===== src/rtl/cpu_trace_pkg.sv =====
// Shared types and helpers for the CPU retire-stream monitor.
//   state_e   : monitor FSM states (encoding is visible on the state port)
//   opcode_e  : 4-bit opcode field values 0..7; anything above 7 is unknown
//   sat_inc   : saturating increment for counters up to SAT_W bits wide
package cpu_trace_pkg;

  typedef enum logic [1:0] {
    IDLE    = 2'd0,
    RUN     = 2'd1,
    HALTED  = 2'd2,
    TIMEOUT = 2'd3
  } state_e;

  typedef enum logic [3:0] {
    OP_ADD = 4'd0,
    OP_SUB = 4'd1,
    OP_AND = 4'd2,
    OP_OR  = 4'd3,
    OP_LW  = 4'd4,
    OP_SW  = 4'd5,
    OP_BEQ = 4'd6,
    OP_JMP = 4'd7
  } opcode_e;

  localparam int OPC_W   = 4;
  localparam int NUM_OPC = 8;
  localparam int SAT_W   = 64;

  // Increment val, holding at the all-ones value of a width-bit counter.
  // Callers zero-extend into SAT_W bits and truncate the result back.
  function automatic logic [SAT_W-1:0] sat_inc(input logic [SAT_W-1:0] val,
                                              input int unsigned     width);
    logic [SAT_W-1:0] max_val;
    if (width >= SAT_W) max_val = '1;
    else                max_val = (SAT_W'(1) << width) - SAT_W'(1);
    if (val >= max_val) return max_val;
    else                return val + SAT_W'(1);
  endfunction

endpackage


===== src/rtl/cpu_trace_monitor_ring.sv =====
// Circular trace store: keeps the most recent DEPTH entries.
//   clk, rst_n  : clock, asynchronous active-low reset
//   flush       : synchronous wipe of pointers, count and storage
//   push        : write push_data; when full the oldest entry is overwritten
//   pop         : drop the head entry (ignored when empty)
//   head_data   : oldest entry, combinational from storage
//   empty       : no entries held
// DEPTH must be a power of two so pointers wrap naturally.
module trace_ring_buffer #(
  parameter int WIDTH = 32,
  parameter int DEPTH = 16
) (
  input  logic             clk,
  input  logic             rst_n,
  input  logic             flush,
  input  logic             push,
  input  logic [WIDTH-1:0] push_data,
  input  logic             pop,
  output logic [WIDTH-1:0] head_data,
  output logic             empty
);

  localparam int PTR_W = $clog2(DEPTH);
  localparam int CNT_BW = PTR_W + 1;

  logic [WIDTH-1:0]  mem [DEPTH];
  logic [PTR_W-1:0]  wr_ptr;
  logic [PTR_W-1:0]  rd_ptr;
  logic [CNT_BW-1:0] count;
  logic              full;
  logic              pop_fire;

  assign empty     = (count == '0);
  assign full      = (count == CNT_BW'(DEPTH));
  assign pop_fire  = pop && !empty;
  assign head_data = mem[rd_ptr];

  always_ff @(posedge clk or negedge rst_n) begin
    if (!rst_n) begin
      wr_ptr <= '0;
      rd_ptr <= '0;
      count  <= '0;
      for (int i = 0; i < DEPTH; i++) mem[i] <= '0;
    end else if (flush) begin
      wr_ptr <= '0;
      rd_ptr <= '0;
      count  <= '0;
      for (int i = 0; i < DEPTH; i++) mem[i] <= '0;
    end else begin
      if (push) begin
        mem[wr_ptr] <= push_data;
        wr_ptr      <= wr_ptr + PTR_W'(1);
      end
      // A push into a full ring drags the read pointer along with it, so the
      // head always stays the oldest surviving entry.
      if (pop_fire || (push && full)) rd_ptr <= rd_ptr + PTR_W'(1);
      if (push && !pop_fire && !full)  count <= count + CNT_BW'(1);
      else if (pop_fire && !push)      count <= count - CNT_BW'(1);
    end
  end

endmodule


===== src/rtl/cpu_trace_monitor.sv =====
// Retire-stream monitor for the 16-bit CPU core.
// Counts RUN cycles and retires, detects halt (same PC retired HALT_REPEAT
// times in a row) and watchdog timeout, and keeps a trace of the last
// TRACE_DEPTH {pc, instr} pairs that can be drained once RUN has ended.
// Build option: define OPCODE_HIST_EN to add per-opcode retire counters;
// without it hist_flat is tied to zero.
// Ports:
//   clk, rst_n           : clock, asynchronous active-low reset
//   start                : IDLE -> RUN
//   clear                : back to IDLE, wipe counters and trace
//   retire_valid/pc/instr: retire stream from the core
//   rd_valid/ready/data  : trace drain, oldest first, {pc, instr}
//   state                : IDLE=0 RUN=1 HALTED=2 TIMEOUT=3
//   cycle_count          : cycles spent in RUN
//   instr_count          : retires accepted in RUN
//   unknown_count        : retires with opcode > 7
//   hist_flat            : opcode k count at [k*CNT_W +: CNT_W]
//
// state   | meaning
// IDLE    | waiting for start; counters and trace empty
// RUN     | counting and tracing retires
// HALTED  | halt seen; everything frozen, trace drainable
// TIMEOUT | watchdog expired; everything frozen, trace drainable
module cpu_trace_monitor
  import cpu_trace_pkg::*;
#(
  parameter int PC_W           = 16,
  parameter int INSTR_W        = 16,
  parameter int TRACE_DEPTH    = 16,
  parameter int HALT_REPEAT    = 2,
  parameter int TIMEOUT_CYCLES = 100,
  parameter int CNT_W          = 32
) (
  input  logic                    clk,
  input  logic                    rst_n,
  input  logic                    start,
  input  logic                    clear,
  input  logic                    retire_valid,
  input  logic [PC_W-1:0]         retire_pc,
  input  logic [INSTR_W-1:0]      retire_instr,
  output logic                    rd_valid,
  input  logic                    rd_ready,
  output logic [PC_W+INSTR_W-1:0] rd_data,
  output logic [1:0]              state,
  output logic [CNT_W-1:0]        cycle_count,
  output logic [CNT_W-1:0]        instr_count,
  output logic [CNT_W-1:0]        unknown_count,
  output logic [8*CNT_W-1:0]      hist_flat
);

  localparam int REP_W = $clog2(HALT_REPEAT + 1);

  function automatic logic [CNT_W-1:0] cnt_inc(input logic [CNT_W-1:0] v);
    return CNT_W'(sat_inc(SAT_W'(v), CNT_W));
  endfunction

  state_e             state_q;
  logic [REP_W-1:0]   rep_q;
  logic [REP_W-1:0]   rep_next;
  logic [PC_W-1:0]    last_pc_q;
  logic [CNT_W-1:0]   cycle_q;
  logic [CNT_W-1:0]   instr_q;
  logic [CNT_W-1:0]   unknown_q;
  logic [OPC_W-1:0]   opcode;
  logic               opc_unknown;
  logic               in_run;
  logic               accept;
  logic               halt_hit;
  logic               timeout_hit;
  logic               ring_empty;

  assign opcode      = retire_instr[INSTR_W-1 -: OPC_W];
  assign opc_unknown = (opcode > OPC_W'(OP_JMP));
  assign in_run      = (state_q == RUN);
  assign accept      = in_run && retire_valid && !clear;

  // rep_q == 0 marks "no retire yet this run", so the first retire always
  // restarts the streak even if its PC matches a stale last_pc_q.
  always_comb begin
    rep_next = REP_W'(1);
    if (rep_q != '0 && retire_pc == last_pc_q && rep_q != REP_W'(HALT_REPEAT))
      rep_next = rep_q + REP_W'(1);
  end

  assign halt_hit    = accept && (rep_next == REP_W'(HALT_REPEAT));
  assign timeout_hit = in_run && (cycle_q == CNT_W'(TIMEOUT_CYCLES - 1));

  always_ff @(posedge clk or negedge rst_n) begin
    if (!rst_n) begin
      state_q   <= IDLE;
      rep_q     <= '0;
      last_pc_q <= '0;
    end else if (clear) begin
      state_q   <= IDLE;
      rep_q     <= '0;
      last_pc_q <= '0;
    end else begin
      case (state_q)
        IDLE: begin
          rep_q <= '0;
          if (start) state_q <= RUN;
        end
        RUN: begin
          if (accept) begin
            rep_q     <= rep_next;
            last_pc_q <= retire_pc;
          end
          // Halt outranks a timeout landing on the same cycle.
          if (halt_hit)         state_q <= HALTED;
          else if (timeout_hit) state_q <= TIMEOUT;
        end
        default: state_q <= state_q;
      endcase
    end
  end

  always_ff @(posedge clk or negedge rst_n) begin
    if (!rst_n) begin
      cycle_q   <= '0;
      instr_q   <= '0;
      unknown_q <= '0;
    end else if (clear) begin
      cycle_q   <= '0;
      instr_q   <= '0;
      unknown_q <= '0;
    end else if (in_run) begin
      cycle_q <= cnt_inc(cycle_q);
      if (retire_valid) begin
        instr_q <= cnt_inc(instr_q);
        if (opc_unknown) unknown_q <= cnt_inc(unknown_q);
      end
    end
  end

  trace_ring_buffer #(
    .WIDTH (PC_W + INSTR_W),
    .DEPTH (TRACE_DEPTH)
  ) u_ring (
    .clk       (clk),
    .rst_n     (rst_n),
    .flush     (clear),
    .push      (accept),
    .push_data ({retire_pc, retire_instr}),
    .pop       (rd_valid && rd_ready),
    .head_data (rd_data),
    .empty     (ring_empty)
  );

  assign rd_valid      = !in_run && !ring_empty;
  assign state         = state_q;
  assign cycle_count   = cycle_q;
  assign instr_count   = instr_q;
  assign unknown_count = unknown_q;

`ifdef OPCODE_HIST_EN
  logic [CNT_W-1:0] hist_q [NUM_OPC];

  always_ff @(posedge clk or negedge rst_n) begin
    if (!rst_n) begin
      for (int k = 0; k < NUM_OPC; k++) hist_q[k] <= '0;
    end else if (clear) begin
      for (int k = 0; k < NUM_OPC; k++) hist_q[k] <= '0;
    end else if (accept && !opc_unknown) begin
      hist_q[opcode[2:0]] <= cnt_inc(hist_q[opcode[2:0]]);
    end
  end

  for (genvar k = 0; k < NUM_OPC; k++) begin : g_hist
    assign hist_flat[k*CNT_W +: CNT_W] = hist_q[k];
  end
`else
  assign hist_flat = '0;
`endif

endmodule


===== config.mk =====
export PLATFORM = asap7
export DESIGN_NAME = cpu_trace_monitor
export DESIGN_NICKNAME = d
export VERILOG_FILES = /design/src/rtl/cpu_trace_pkg.sv /design/src/rtl/cpu_trace_monitor_ring.sv /design/src/rtl/cpu_trace_monitor.sv
export SDC_FILE = /design/constraint.sdc
export NUM_CORES = 1
export LEC_CHECK = 0
export BUFFER_PORTS_ARGS = -buffer_cell BUFx2_ASAP7_75t_R
export CORE_MARGIN = 1.5
export CORE_UTILIZATION = 40
export CORNER = WC
export DETAILED_ROUTE_END_ITERATION = 10
export PLACE_DENSITY_LB_ADDON = 0.1
export SYNTH_ARGS = -nofsm -noshare
export SYNTH_HDL_FRONTEND = slang
export SYNTH_SLANG_ARGS = --single-unit

===== constraint.sdc =====
# times in ps, capacitances in fF
create_clock -name clk -period 820 [get_ports clk]
set_input_delay 41 -clock clk [delete_from_list [all_inputs] [get_ports clk]]
set_output_delay 41 -clock clk [all_outputs]
set_load 0.5 [all_outputs]

# [Word level (Yosys, flattened, before mapping)]
# Index checks and enable logic that the tools add are counted.
[classes] magnitude_cmp=7 muxes=39 add_sub_neg=8 bitwise_logic=2 reduce_logical=36 n_eq_ne=9
[ops] cell="$mux W512" n=2
[ops] cell="$bwmux W512" n=1
[ops] cell="$mux W32" n=15
[ops] cell="$bmux W32 S4" n=1
[ops] cell="$demux W32 S4" n=1
[ops] cell="$add A32 B1 Y32 const B" n=3
[ops] cell="$ge A32 B32 Y1 const B" n=3
[ops] cell="$mux W16" n=3
[ops] cell="$eq A32 B7 Y1 const B" n=1
[ops] cell="$eq A16 B16 Y1" n=1
[ops] cell="$mux W4" n=4
[ops] cell="$mux W5" n=3
[ops] cell="$logic_and A1 B1 Y1" n=14
[ops] cell="$mux W2" n=7
[ops] cell="$reduce_bool A2 Y1" n=6
[ops] cell="$ge A5 B5 Y1 const B" n=2
[ops] cell="$not A4 Y5" n=2
[ops] cell="$add A4 B1 Y4 const B" n=2
[ops] cell="$pmux W2 S2" n=2
[ops] cell="$logic_not A1 Y1" n=6
[ops] cell="$reduce_and A2 Y1" n=3
[ops] cell="$reduce_and A3 Y1" n=2
[ops] cell="$reduce_bool A3 Y1" n=2
[ops] cell="$add A5 B1 Y5 const B" n=1
[ops] cell="other kinds (14)" n=14
[word_totals] output_inout_bits=387 in_bits=38 elab_cells=126 reg_bits=641

# [Logic depth before layout (Yosys ltp)]
# Gate-level depths: netlist (run 1).
[logic_depth] ltp_word=10 ltp_mapped=10

# [Cells and area by module]
# Synthesis (run 1) repeated with hierarchy kept, for this count alone.
[unflattened] cells_unflattened=4461 hier_area_um2=576.464
[modules_own_cells] module="trace_ring_buffer" n_inst=1 cells_each=3437 area_each_um2=456.237 seq_area_each_um2=199.017
[modules_own_cells] module="cpu_trace_monitor" n_inst=1 cells_each=1024 area_each_um2=120.227 seq_area_each_um2=43.973

# [Least setup slack after synthesis (run 1)]
# OpenSTA, ideal clock, no wires.
[synth_timing] path_type="register -> register" startpoint="register unknown_q[0] (netlist: unknown_count[0])" endpoint="register unknown_q[3] (netlist: unknown_count[3])" period_less_slack_ps=582.9 path_slack_ps=237.1 arrival_ps=549.7 required_time_ps=786.7 setup_time_ps=33.3 stages_incl_launch_ff=10 cell_sequence="DFFASRHQNx1 > OR5x2 > OR4x1 > BUFx6f > OR4x2 > BUFx3 > AND2x2 > BUFx3 > AO221x2 > INVx2"
[synth_via] elab_chain_len=6 elab_cells_between_ends=7 cone_classes="add/sub: 1; order compare: 1; mux: 5"
[synth_rtl] element="start, declared" line_no="cpu_trace_monitor.sv:63" rtl="logic [CNT_W-1:0] unknown_q;"
[synth_rtl] element="start signal, assigned" line_no="cpu_trace_monitor.sv:130" rtl="if (opc_unknown) unknown_q <= cnt_inc(unknown_q);"
[synth_rtl] element="$add A32 B1 Y32 / $ge A32 B32 Y1 (equally long branches)" line_no="cpu_trace_pkg.sv:37, cpu_trace_pkg.sv:36"
[synth_rtl] element="$mux W32 (*)" line_no="cpu_trace_pkg.sv:36" rtl="if (val >= max_val) return max_val;"
[synth_rtl] element="$mux W32 (*)" line_no="cpu_trace_monitor.sv:130"
[synth_rtl] element="$mux W32 (*)" line_no="cpu_trace_monitor.sv:128" rtl="if (retire_valid) begin"
[synth_rtl] element="$mux W32 (*)" line_no="cpu_trace_monitor.sv:126" rtl="end else if (in_run) begin"
[synth_rtl] element="$mux W32 (*)" line_no="cpu_trace_monitor.sv:122" rtl="end else if (clear) begin"
# Every way passes the cells marked *; elsewhere a longest branch is shown, timed or not. The select of a mux whose other input is x is not followed.
# A chain may end at the register's enable or synchronous reset.

# [Final worst setup path (run 1)]
[layout_timing] startpoint="register u_ring.rd_ptr[1]" endpoint="output port rd_data[9]"
[layout_via] elab_chain_len=4
[layout_rtl] element="start, declared" line_no="cpu_trace_monitor_ring.sv:28" rtl="logic [PTR_W-1:0] rd_ptr;"
[layout_rtl] element="start signal, assigned" line_no="cpu_trace_monitor_ring.sv:56" rtl="if (pop_fire || (push && full)) rd_ptr <= rd_ptr + PTR_W'(1);"
[layout_rtl] element="$not A4 Y5 (implied by the code)" line_no="cpu_trace_monitor_ring.sv:36" rtl="assign head_data = mem[rd_ptr];"
[layout_rtl] element="$bmux W32 S4" line_no="cpu_trace_monitor_ring.sv:36"
[layout_rtl] element="$mux W32 (implied by the code) (2 in series)" line_no="cpu_trace_monitor_ring.sv:36"
[layout_rtl] element="end, declared" line_no="cpu_trace_monitor.sv:43" rtl="output logic [PC_W+INSTR_W-1:0] rd_data,"
# No other way between the ends. The select of a mux whose other input is x is not followed.

==> summary.md, run 1 <==
| Metric | Value |
|---|---|
| Post-route setup TNS | 0 ps |
| Fmax | roughly 1300 MHz |
| Initial Util | 0.4031 |
| Fill count | around 7400 |
| Worst hold slack | 11.72 ps |
| Mean Syn Cell Area | 0.1275 sq um |
| TritonCTS clock tree | built |
| Top post-synthesis cells by count | 1171 x BUFx2, 776 x OA211x2, 641 x DFFASRHQNx1 |
| Critical-path top delay cell | DFFASRHQNx1 |
| VDD IR max | 2215 uV |
| Max capacitance violation total | 0 |
| Post-synthesis simple-gate area fraction | 0.1622 |
| Wirelength per Cell | 3.122 um |
| Inserted Diodes | 0 |
| M2 WL | approximately 6300 um |
| Synth area leaders | DFFASRHQNx1 42%, OA211x2 16%, BUFx2 15% |
| R2R setup slack | 123 ps |
| Max-Slew Margin vs Limit | 0.1127 |
| Tot Pwr | 1.551 mW |
| CP max FO | 74 |
| Layout cell share with drive strength beyond 1 | 0.2797 |
| Area taken by multi-input logic gates | 230.7 sq um |
| Remaining DRCs | 0 |
| Mapped Area | 578.4 sq um |
| GPL Wtd Cong | 0.5459 |
| Worst path max stage delay | roughly 120 ps |
| Worst Hold Class | in -> reg |
| Crit path arrival time | 738 ps |
| Most frequent cell after synthesis | BUFx2 |
| Largest area contributor in the netlist | DFFASRHQNx1 |
| PwrDens | 2653 nW/um^2 |
| Longest Clk Path Bufs | 3 |
| Detailed placer's ending HPWL | 9082 um |
| Clk slew on worst S/H paths | about 23 ps |
| Status | completed |
| Crit share post-route | 0.9503 |
| Row count | between 100 and 150 |
| Adder-cell share of the synthesized area | 0 |
| Pin count of the biggest net entering global routing | 117 |
| Main combinational cell family by area after synthesis | compound AO/OA/AOI/OAI gates |
| Initial DRC count | 1210 |
| Yosys reg bits | 641 |
| Critical path endpoint category | output pin |
| Clock latency at the later pin of the worst-skew pair | 145 ps |
| Sequential cell area | 243.0 sq um |
| Xor-xnor portion of the synthesized cell area | 0.004991 |
| Synth Flop Type | DFFASRHQNx1 |
| Antenna viol nets, final | 0 |
| Unique cell type count in the Yosys netlist | 38 |
| Total global routing overflow | 0 |
| WL M3 | 7471 um |
| Core ar. | 1435 sq um |
| YS warnings | 1 |
| Area fraction of the dominant cell type after synthesis | 0.4201 |
| Min Clock Period, post-route | 779.3 ps |
| Total clock sinks | 641 |
| DR WL M4 | 1375 um |
| Critical path class | reg -> out |
| Req. time, crit path | 779 ps |
| Compound-Gate Fraction of Synth Area | 0.2317 |
| Crit-path cells | BUFx5 -> BUFx6f -> OA211x2 -> OR3x1 -> AND3x1 -> OR2x2 -> BUFx2 |
| Io pins | 425 |
| Gate Count Post-Synth | 4536 |
| FFs w/ async S/R, synth | 1.000 |
| 1st-pass router iterations | 6 |
| Total die area | 1683 sq um |
| Max-slew violations | 0 |
| Number of port buffers | 168 |
| Final Hold Vio Count | 0 |
| Non-Filler Instances | approximately 5000 |
| Worst Tran Pin Value | 283.9 ps |
| Nets | 4650 |
| Static leakage | 6258 nW |
| Vias in the first global route | around 35000 |
| First-pass GRT wire length | 22300 um |
| Via count | 40614 |
| CTS Root Cell | BUFx8 |
| Total Routing Usage GR | 0.1068 |
| Die Wd | 41.03 um |
| Die extent in y | 41.03 um |
| Placed Cells | between 4000 and 5000 |
| Final Cell Area | 584.7 sq um |
| Seq/Total Area, Yosys | 0.4201 |
| H-Tree Level Count | 2 |
| Worst clock skew | 16.10 ps |
| TritonCTS buffer count | 42 |
| Worst Setup Start Kind | flip-flop |
| Final setup fails | 0 |
| Syn-to-layout area delta | 1.099% |
| Via-to-Cell Ratio | slightly above 8 |
| Final wirelength | around 16000 um |
| RSZ-0062 raised after global routing | false |
| DP Area | 563.0 sq um |
## per-layer routing
metal  vias to the layer above  share of wire  GRT usage
M1                       13822              -          -
M2                       23973           0.41     0.2694
M3                        2478           0.48     0.2134
M4                         341          0.088    0.02325
M5                           0          0.025    0.01658
M6                           0              0          0
M7                           -              0          0
## repair_timing
action / CTS / global route
hold buffers: 55 / 0
setup buffers: 0 / 0
endpoints found under the hold margin: 568 / 0
## cell type report
| class | count | area share |
|---|---|---|
| Tie cell | 897 | 0.06710 |
| Clock inverter | 9 | 0.001870 |
| Tap cell | 351 | 0.01750 |
| Inverter | 427 | 0.03239 |
| Sequential cell | 641 | 0.4156 |
| Clock buffer | 64 | 0.02830 |
| Multi-Input combinational cell | 2291 | 0.3946 |
| Timing Repair Buffer | 312 | 0.04266 |
## logic make-up after synthesis
logic type | count (synthesis)
compound gates | 1218
xor+xnor | 18
buf+inv | 1602
flops | 641
other cells | 2
simple gates | 1055
## where the power goes
| group | leakage [nW] | switching (mW) | total, mW | internal [mW] |
|---|---|---|---|---|
| Clock | 368 | 0.276 | 0.611 | 0.335 |
| Sequential | 1160 | 0.0108 | 0.423 | 0.411 |
| Combinational | 4730 | 0.278 | 0.517 | 0.235 |
## placed cells by master, fill, tap and decap left out, drive strengths merged, types with 9 or more instances in the layout
cell	Yosys	final
AND3	92	92
OA21	35	35
TIEHI	1	641
AO21	315	315
XOR2	15	15
OA211	776	776
OR3	185	185
AND4	12	12
AO32	10	10
AND2	16	16
BUF	1175	376
OAI21	26	26
AO221	31	31
OR4	43	43
AOI21	9	9
OR2	44	44
NAND2	596	596
NOR2	49	49
TIELO	1	256
DFFASRHQN	641	641
INV	427	435
OR5	12	12
## per-stage QoR
stage | util | setup WS [ps]
final | 0.4075 | 40.72
after floorplan | - | 237.1
after global routing | 0.4075 | 11.30
after CTS | 0.4075 | 39.06
after global placement | 0.3923 | 157.2
after detailed placement | 0.3923 | 150.4
## path summary, 6_finish.rpt
path,startpoint,endpoint,depth (start not counted)
worst max-delay path,u_ring.rd_ptr[1],rd_data[9],7
worst min-delay path,retire_instr[13],u_ring.mem[269],3
worst max register to register,state[0],u_ring.mem[438],8
worst min register to register,u_ring.mem[31],u_ring.mem[31],1
max in group asynchronous,rst_n,u_ring.mem[254],6
min in group asynchronous,rst_n,instr_count[10],5
## state kept, by name (all words and copies together) (netlist names)
name,flops
rep_q,2
state,2
u_ring.count,5
u_ring.wr_ptr,4
last_pc_q,16
u_ring.rd_ptr,4
unknown_count,32
u_ring.mem,512
cycle_count,32
instr_count,32
## worst max-delay path: cells and delay by family, from the launching register on
kind                   cells  cell delay [ps]
AO/OA/AOI/OAI              1              103
buffers and inverters      3              207
AND/OR/NAND/NOR            3              114
flip-flops                 1              118
No activity file was read; power rests on OpenSTA's default activity.
==> run 2: changes to the inputs <==
--- a/config.mk
+++ b/config.mk
@@ -5,9 +5,10 @@
 export SDC_FILE = /design/constraint.sdc
 export NUM_CORES = 1
 export LEC_CHECK = 0
+export ABC_AREA = 1
 export BUFFER_PORTS_ARGS = -buffer_cell BUFx2_ASAP7_75t_R
 export CORE_MARGIN = 1.5
-export CORE_UTILIZATION = 40
+export CORE_UTILIZATION = 30
 export CORNER = WC
 export DETAILED_ROUTE_END_ITERATION = 10
 export PLACE_DENSITY_LB_ADDON = 0.1
==> run 2 against run 1 <==
Synthesized area is 8.1% lower. Power is 14% higher. Die area is 21% higher. Worst setup slack worse by 0.23 ps. Clock skew is 1.3 ps higher. Cell count is 1.9% lower. Combinational power is 36% higher. Design area is 0.71% lower. Register-to-register slack better by 29 ps. Global-route usage is 0.86 points lower. Worst hold slack worse by 3.5 ps. Clock power is 1% higher.
==> summary.md, run 2 <==
| Metric | Value |
|---|---|
| Top post-synthesis cells by count | 647 x INVx1, 641 x DFFASRHQNx1, 567 x BUFx2 |
| Longest Clk Path Bufs | 3 (unchanged) |
| Min Clock Period, post-route | 779.5 ps (+0.2272 ps) |
| Io pins | 425 (unchanged) |
| DR WL M4 | 1471 um (+7.0%) |
| Final setup fails | 0 (unchanged) |
| Mean Syn Cell Area | 0.1390 sq um (+9.0%) |
| Total Routing Usage GR | 0.09816 (-0.008636) |
| Row count | 155 (+11%) |
| Worst Setup SP | u_ring.rd_ptr[1] |
| Vias in the first global route | 33484 (-3.0%) |
| Hold depth | 5 (+2) |
| Detailed placer's ending HPWL | 10660 um (+17%) |
| FF-to-FF End | u_ring.mem[348] |
| CTS Root Cell | BUFx8 |
| Max-slew violations | 0 (unchanged) |
| Layout cell share with drive strength beyond 1 | 0.1448 (-0.1349) |
| Total die area | 2032 sq um (+21%) |
| Post-route setup TNS | 0 ps (unchanged) |
| Critical path endpoint category | output pin |
| Die Wd | 45.08 um (+9.9%) |
| Initial Util | 0.3018 (-0.1013) |
| FFs w/ async S/R, synth | 1.000 (unchanged) |
| R2R setup slack | 152 ps (+29 ps) |
| First-pass GRT wire length | 24110 um (+8.1%) |
| Seq/Total Area, Yosys | 0.4574 (+0.03723) |
| Worst Tran Pin Value | 273.5 ps (-10.44 ps) |
| Via count | 38655 (-4.8%) |
| Worst Hold Class | in -> reg |
| Clock latency at the later pin of the worst-skew pair | 149 ps (+3 ps) |
| Antenna viol nets, final | 0 (unchanged) |
| DP Area | 559.9 sq um (-0.55%) |
| Crit share post-route | 0.9506 (about the same) |
| Nets | 4517 (-2.9%) |
| Most frequent cell after synthesis | INVx1 |
| Tot Pwr | 1.773 mW (+14%) |
| Hold Path End | u_ring.wr_ptr[0] |
| Clk slew on worst S/H paths | 23 ps (about the same) |
| Fmax | 1283 MHz (about the same) |
| Via-to-Cell Ratio | 7.890 (-3.0%) |
| M2 WL | 7153 um (+13%) |
| Die extent in y | 45.08 um (+9.9%) |
| Most flops, register | u_ring.mem |
| Final wirelength | 17260 um (+11%) |
| Synth Flop Type | DFFASRHQNx1 |
| Worst Setup Start Kind | flip-flop |
| WL M3 | 8264 um (+11%) |
| Final Hold Vio Count | 0 (unchanged) |
| TritonCTS clock tree | built |
| Initial DRC count | 707 (-42%) |
| TritonCTS buffer count | 42 (unchanged) |
| VDD IR max | 1799 uV (-19%) |
| PwrDens | 3055 nW/um^2 (+15%) |
| Req. time, crit path | 779 ps (about the same) |
| Synth area leaders | DFFASRHQNx1 46%, AO22x1 11%, BUFx2 7.8% |
| Status | completed |
| RSZ-0062 raised after global routing | false |
| Placed Cells | 4785 (-1.6%) |
| Worst r2r src | state[1] |
| Syn-to-layout area delta | 9.273% |
| Final Cell Area | 580.6 sq um (-0.71%) |
| Remaining DRCs | 0 (unchanged) |
| Commonest cells after routing, fill and taps aside | 641 x DFFASRHQNx1, 641 x TIEHIx1, 639 x INVx1 |
| Worst reg-to-reg path cell count | 5 (-3) |
| GPL Wtd Cong | 0.5581 (+2.2%) |
| Number of port buffers | 168 (unchanged) |
| Total clock sinks | 641 (unchanged) |
| Pin count of the biggest net entering global routing | 73 (-38%) |
| 1st-pass router iterations | 4 (-2) |
| Unique cell type count in the Yosys netlist | 43 (+13%) |
| Largest area contributor in the netlist | DFFASRHQNx1 |
| Total global routing overflow | 0 (unchanged) |
| Static leakage | 5263 nW (-16%) |
| Yosys reg bits | 641 (unchanged) |
| Mapped Area | 531.3 sq um (-8.1%) |
| Non-Filler Instances | 4899 (-1.9%) |
| H-Tree Level Count | 2 (unchanged) |
| Post-CTS Setup Repair Bufs | 0 (unchanged) |
| Gate Count Post-Synth | 3821 (-16%) |
| Core ar. | 1760 sq um (+23%) |
| YS warnings | 1 (unchanged) |
| Max reg flops | 512 (unchanged) |
| Area fraction of the dominant cell type after synthesis | 0.4574 (+0.03723) |
| Crit path arrival time | 739 ps (about the same) |
| Inserted Diodes | 0 (unchanged) |
| Worst Min Path Start | retire_valid |
| Wirelength per Cell | 3.524 um (+13%) |
| Max capacitance violation total | 0 (unchanged) |
| CP max FO | 54 (-27%) |
| Max-Slew Margin vs Limit | 0.1453 (+0.03262) |
| Worst clock skew | 17.45 ps (+1.347 ps) |
| Critical path class | reg -> out |
==> run 2: critical path: stages, from the launching register on <==
cell	delay [ps]
DFFASRHQNx1	113
BUFx4	101
NOR2x1	49
BUFx5	114
AO22x1	70
OA21x2	35
OAI21x1	16
NAND2x1	42
BUFx2	40
==> run 2: worst max path at each step <==
stage / to / slack [ps]
final: rd_data[13] / 40
after global routing: rd_data[13] / 1
after CTS: rd_data[12] / 13
after detailed placement: u_ring.mem[344] / 170
after global placement: u_ring.mem[348] / 176
after floorplan: cycle_count[18] / 317
==> run 2: through the flow <==
stage	setup slack [ps]	util	hold WS (ps)
finish	40.50	0.3298	8.203
global placement	176.0	0.3180	68.03
CTS	12.98	0.3298	1.219
detailed placement	169.6	0.3180	67.50
floorplan	316.6	-	12.75
global route	1.179	0.3298	0.8110
==> run 2: logic make-up (layout without fill, tap and decap cells) <==
kind of cell / Yosys count / count (layout) / share of synthesized area
buf+inv: 1250 / 1045 / 0.1370
compound gates: 1279 / 1279 / 0.2864
other cells: 2 / 897 / 0.0001647
xor+xnor: 43 / 43 / 0.01298
simple gates: 606 / 606 / 0.1060
flops: 641 / 641 / 0.4574
==> run 2: power breakdown <==
part | switching (mW) | total (mW) | internal (mW)
Sequential | 0.0185 | 0.450 | 0.430
Combinational | 0.418 | 0.704 | 0.282
Clock | 0.286 | 0.620 | 0.334
==> run 2: final cells by class <==
type	instances	area, sq um
clock inverters	13	1.429
clock buffers	63	16.39
inverters	666	29.87
fillers	8612	1180
flip-flops and latches	641	243.0
repair buffers	303	23.93
well taps	388	11.31
tie cells	897	39.23
multi-input cells	1928	215.4
==> run 2: metal layers <==
layer  share of wire  track usage
M2              0.41       0.2387
M3              0.48       0.1971
M4             0.085      0.02913
M5             0.022      0.01392
M6                 0            0
M7                 0            0
==> run 2: what timing repair did <==
action / CTS / global route
endpoints found under the setup margin: 0 / 5
hold endpoints to repair: 468 / 0
hold buffers: 38 / 0
==> run 3: changes to the inputs <==
--- a/config.mk
+++ b/config.mk
@@ -12,6 +12,7 @@
 export CORNER = WC
 export DETAILED_ROUTE_END_ITERATION = 10
 export PLACE_DENSITY_LB_ADDON = 0.1
+export RECOVER_POWER = 50
 export SYNTH_ARGS = -nofsm -noshare
 export SYNTH_HDL_FRONTEND = slang
 export SYNTH_SLANG_ARGS = --single-unit
==> run 3 against run 2 <==
The flow now finishes with violations (slew limit). Largest cell class unchanged. Clock power about the same. Highest routed layer unchanged. Critical endpoint unchanged. Sequential share of layout area up 0.065 points. Design area down 0.16%. Sequential power about the same. Register-to-register slack worse by 2 ps. Cell count unchanged.
==> summary.md, run 3 (synthesis results as in run 2) <==
| Metric | Value |
|---|---|
| Wirelength per Cell | 3.525 um (about the same) |
| H-Tree Level Count | 2 (unchanged) |
| Final Cell Area | 579.7 sq um (-0.16%) |
| Static leakage | 5232 nW (-0.59%) |
| Row count | 155 (unchanged) |
| Placed Cells | 4785 (unchanged) |
| DR WL M4 | 1462 um (-0.61%) |
| Number of port buffers | 168 (unchanged) |
| Status | complete, but fails checks |
| Max capacitance violation total | 0 (unchanged) |
| RSZ-0062 raised after global routing | false |
| Final Hold Vio Count | 0 (unchanged) |
| Initial DRC count | 703 (-0.57%) |
| Max-slew violations | 461 (+461) |
| VDD IR max | 1798 uV (about the same) |
| Max-Slew Margin vs Limit | -0.4951 (-0.6404) |
| Crit share post-route | 0.9542 (+0.003571) |
| Failing checks | slew limit |
| Fmax | 1278 MHz (-0.37%) |
| Clk slew on worst S/H paths | 23 ps (about the same) |
| Inserted Diodes | 0 (unchanged) |
| Non-Filler Instances | 4899 (unchanged) |
| GPL Wtd Cong | 0.5581 (unchanged) |
| TritonCTS clock tree | built |
| M2 WL | 7163 um (+0.14%) |
| CTS Root Cell | BUFx8 |
| PwrDens | 3057 nW/um^2 (about the same) |
| Clock latency at the later pin of the worst-skew pair | 148 ps (about the same) |
| Pin count of the biggest net entering global routing | 73 (unchanged) |
| Final setup fails | 0 (unchanged) |
| Remaining DRCs | 0 (unchanged) |
| DP Area | 559.9 sq um (unchanged) |
| Io pins | 425 (unchanged) |
| Post-CTS Setup Repair Bufs | 0 (unchanged) |
| Via-to-Cell Ratio | 7.866 (-0.31%) |
| TritonCTS buffer count | 42 (unchanged) |
| Critical path class | reg -> out |
| Antenna viol nets, final | 0 (unchanged) |
| Die Wd | 45.08 um (unchanged) |
| Tot Pwr | 1.772 mW (about the same) |
| Total clock sinks | 641 (unchanged) |
| Vias in the first global route | 33484 (unchanged) |
| WL M3 | 8269 um (about the same) |
| 1st-pass router iterations | 4 (unchanged) |
| Total Routing Usage GR | 0.09816 (unchanged) |
| Req. time, crit path | 779 ps (about the same) |
| Crit path arrival time | 741 ps (+3 ps) |
| Die extent in y | 45.08 um (unchanged) |
| Min Clock Period, post-route | 782.4 ps (+2.929 ps) |
| Total global routing overflow | 0 (unchanged) |
| Commonest non-fill, non-tap cell in the layout | INVx1 |
| Worst clock skew | 17.40 ps (-0.05530 ps) |
| Critical path endpoint category | output pin |
| Initial Util | 0.3018 (unchanged) |
| Worst Setup Start Kind | flip-flop |
| CP max FO | 54 (unchanged) |
| Nets | 4517 (unchanged) |
| Longest Clk Path Bufs | 3 (unchanged) |
| Max reg flops | 512 (unchanged) |
| Post-route setup TNS | 0 ps (unchanged) |
| Detailed placer's ending HPWL | 10660 um (unchanged) |
| Worst Hold Class | in -> reg |
| Layout cell share with drive strength beyond 1 | 0.1417 (-0.003104) |
| Core ar. | 1760 sq um (unchanged) |
| Worst Tran Pin Value | 478.4 ps (+204.9 ps) |
| Total die area | 2032 sq um (unchanged) |
| First-pass GRT wire length | 24110 um (unchanged) |
| Commonest cells after routing, fill and taps aside | 652 x INVx1, 641 x DFFASRHQNx1, 641 x TIEHIx1 |
| Most flops, register | u_ring.mem |
| Via count | 38536 (-0.31%) |
| Final wirelength | 17270 um (about the same) |
| Syn-to-layout area delta | 9.103% |
-- run 3: cell types whose count changed in the layout (fill, tap and decap cells not counted) --
cell    before  now
INVx1      639  652
INVx2       16    5
INVx3        6    5
BUFx2      260  271
BUFx8       14   13
BUFx5       16    8
BUFx6f      10    8
INVx5        4    3
NOR2x1     180  181
NOR2x2       8    7
-- run 3: worst paths after layout --
path / start / endpoint / slack, ps / cells after the start
worst min register to register: rep_q[1] / rep_q[1] / 82 / 1
worst max register to register: state[0] / u_ring.mem[382] / 151 / 7
worst max-delay path: u_ring.rd_ptr[1] / rd_data[13] / 38 / 8
worst min-delay path: retire_valid / u_ring.wr_ptr[0] / 9 / 5
min in group asynchronous: rst_n / u_ring.mem[427] / 88 / 5
max in group asynchronous: rst_n / instr_count[23] / 372 / 6
-- run 3: layout make-up --
type                    instances  area [sq um]
inverters                     666         29.63
fillers                      8623          1181
flip-flops and latches        641         243.0
tie cells                     897         39.23
clock inverters                13         1.429
repair buffers                303         23.33
multi-input cells            1928         215.3
well taps                     388         11.31
clock buffers                  63         16.39
-- run 3: per-stage QoR --
step	utilization	setup slack (ps)	hold WS, ps
6_report	0.3293	37.57	8.585
5_1_grt	0.3293	1.179	0.8110
4_1_cts	0.3298	12.98	1.219
3_5_place_dp	0.3180	169.6	67.50
3_3_place_gp	0.3180	176.0	68.03
2_1_floorplan	-	316.6	12.75
-- run 3: timing repair --
action / 4_1_cts / 5_1_grt
setup endpoints to repair: 0 / 5
hold buffers: 38 / 0
hold endpoints to repair: 468 / 0
-- run 3: critical path, cell delays in order (launching register included) --
cell and delay [ps]:
DFFASRHQNx1 113, BUFx4 101, NOR2x1 49, BUFx5 116
AO22x1 70, OA21x2 35, OAI21x1 16, NAND2x1 43
BUFx2 40
-- run 3: where the power goes --
group | internal [mW] | leakage (nW) | switching (mW)
Combinational | 0.281 | 3710 | 0.417
Sequential | 0.430 | 1160 | 0.0179
Clock | 0.334 | 371 | 0.286
Total | 1.05 | 5230 | 0.722
-- run 3: per-layer routing --
metal	share of wire	GRT usage
M2	0.41	0.2387
M5	0.021	0.01392
M3	0.48	0.1971
M6	0	0
M4	0.085	0.02913
M7	0	0
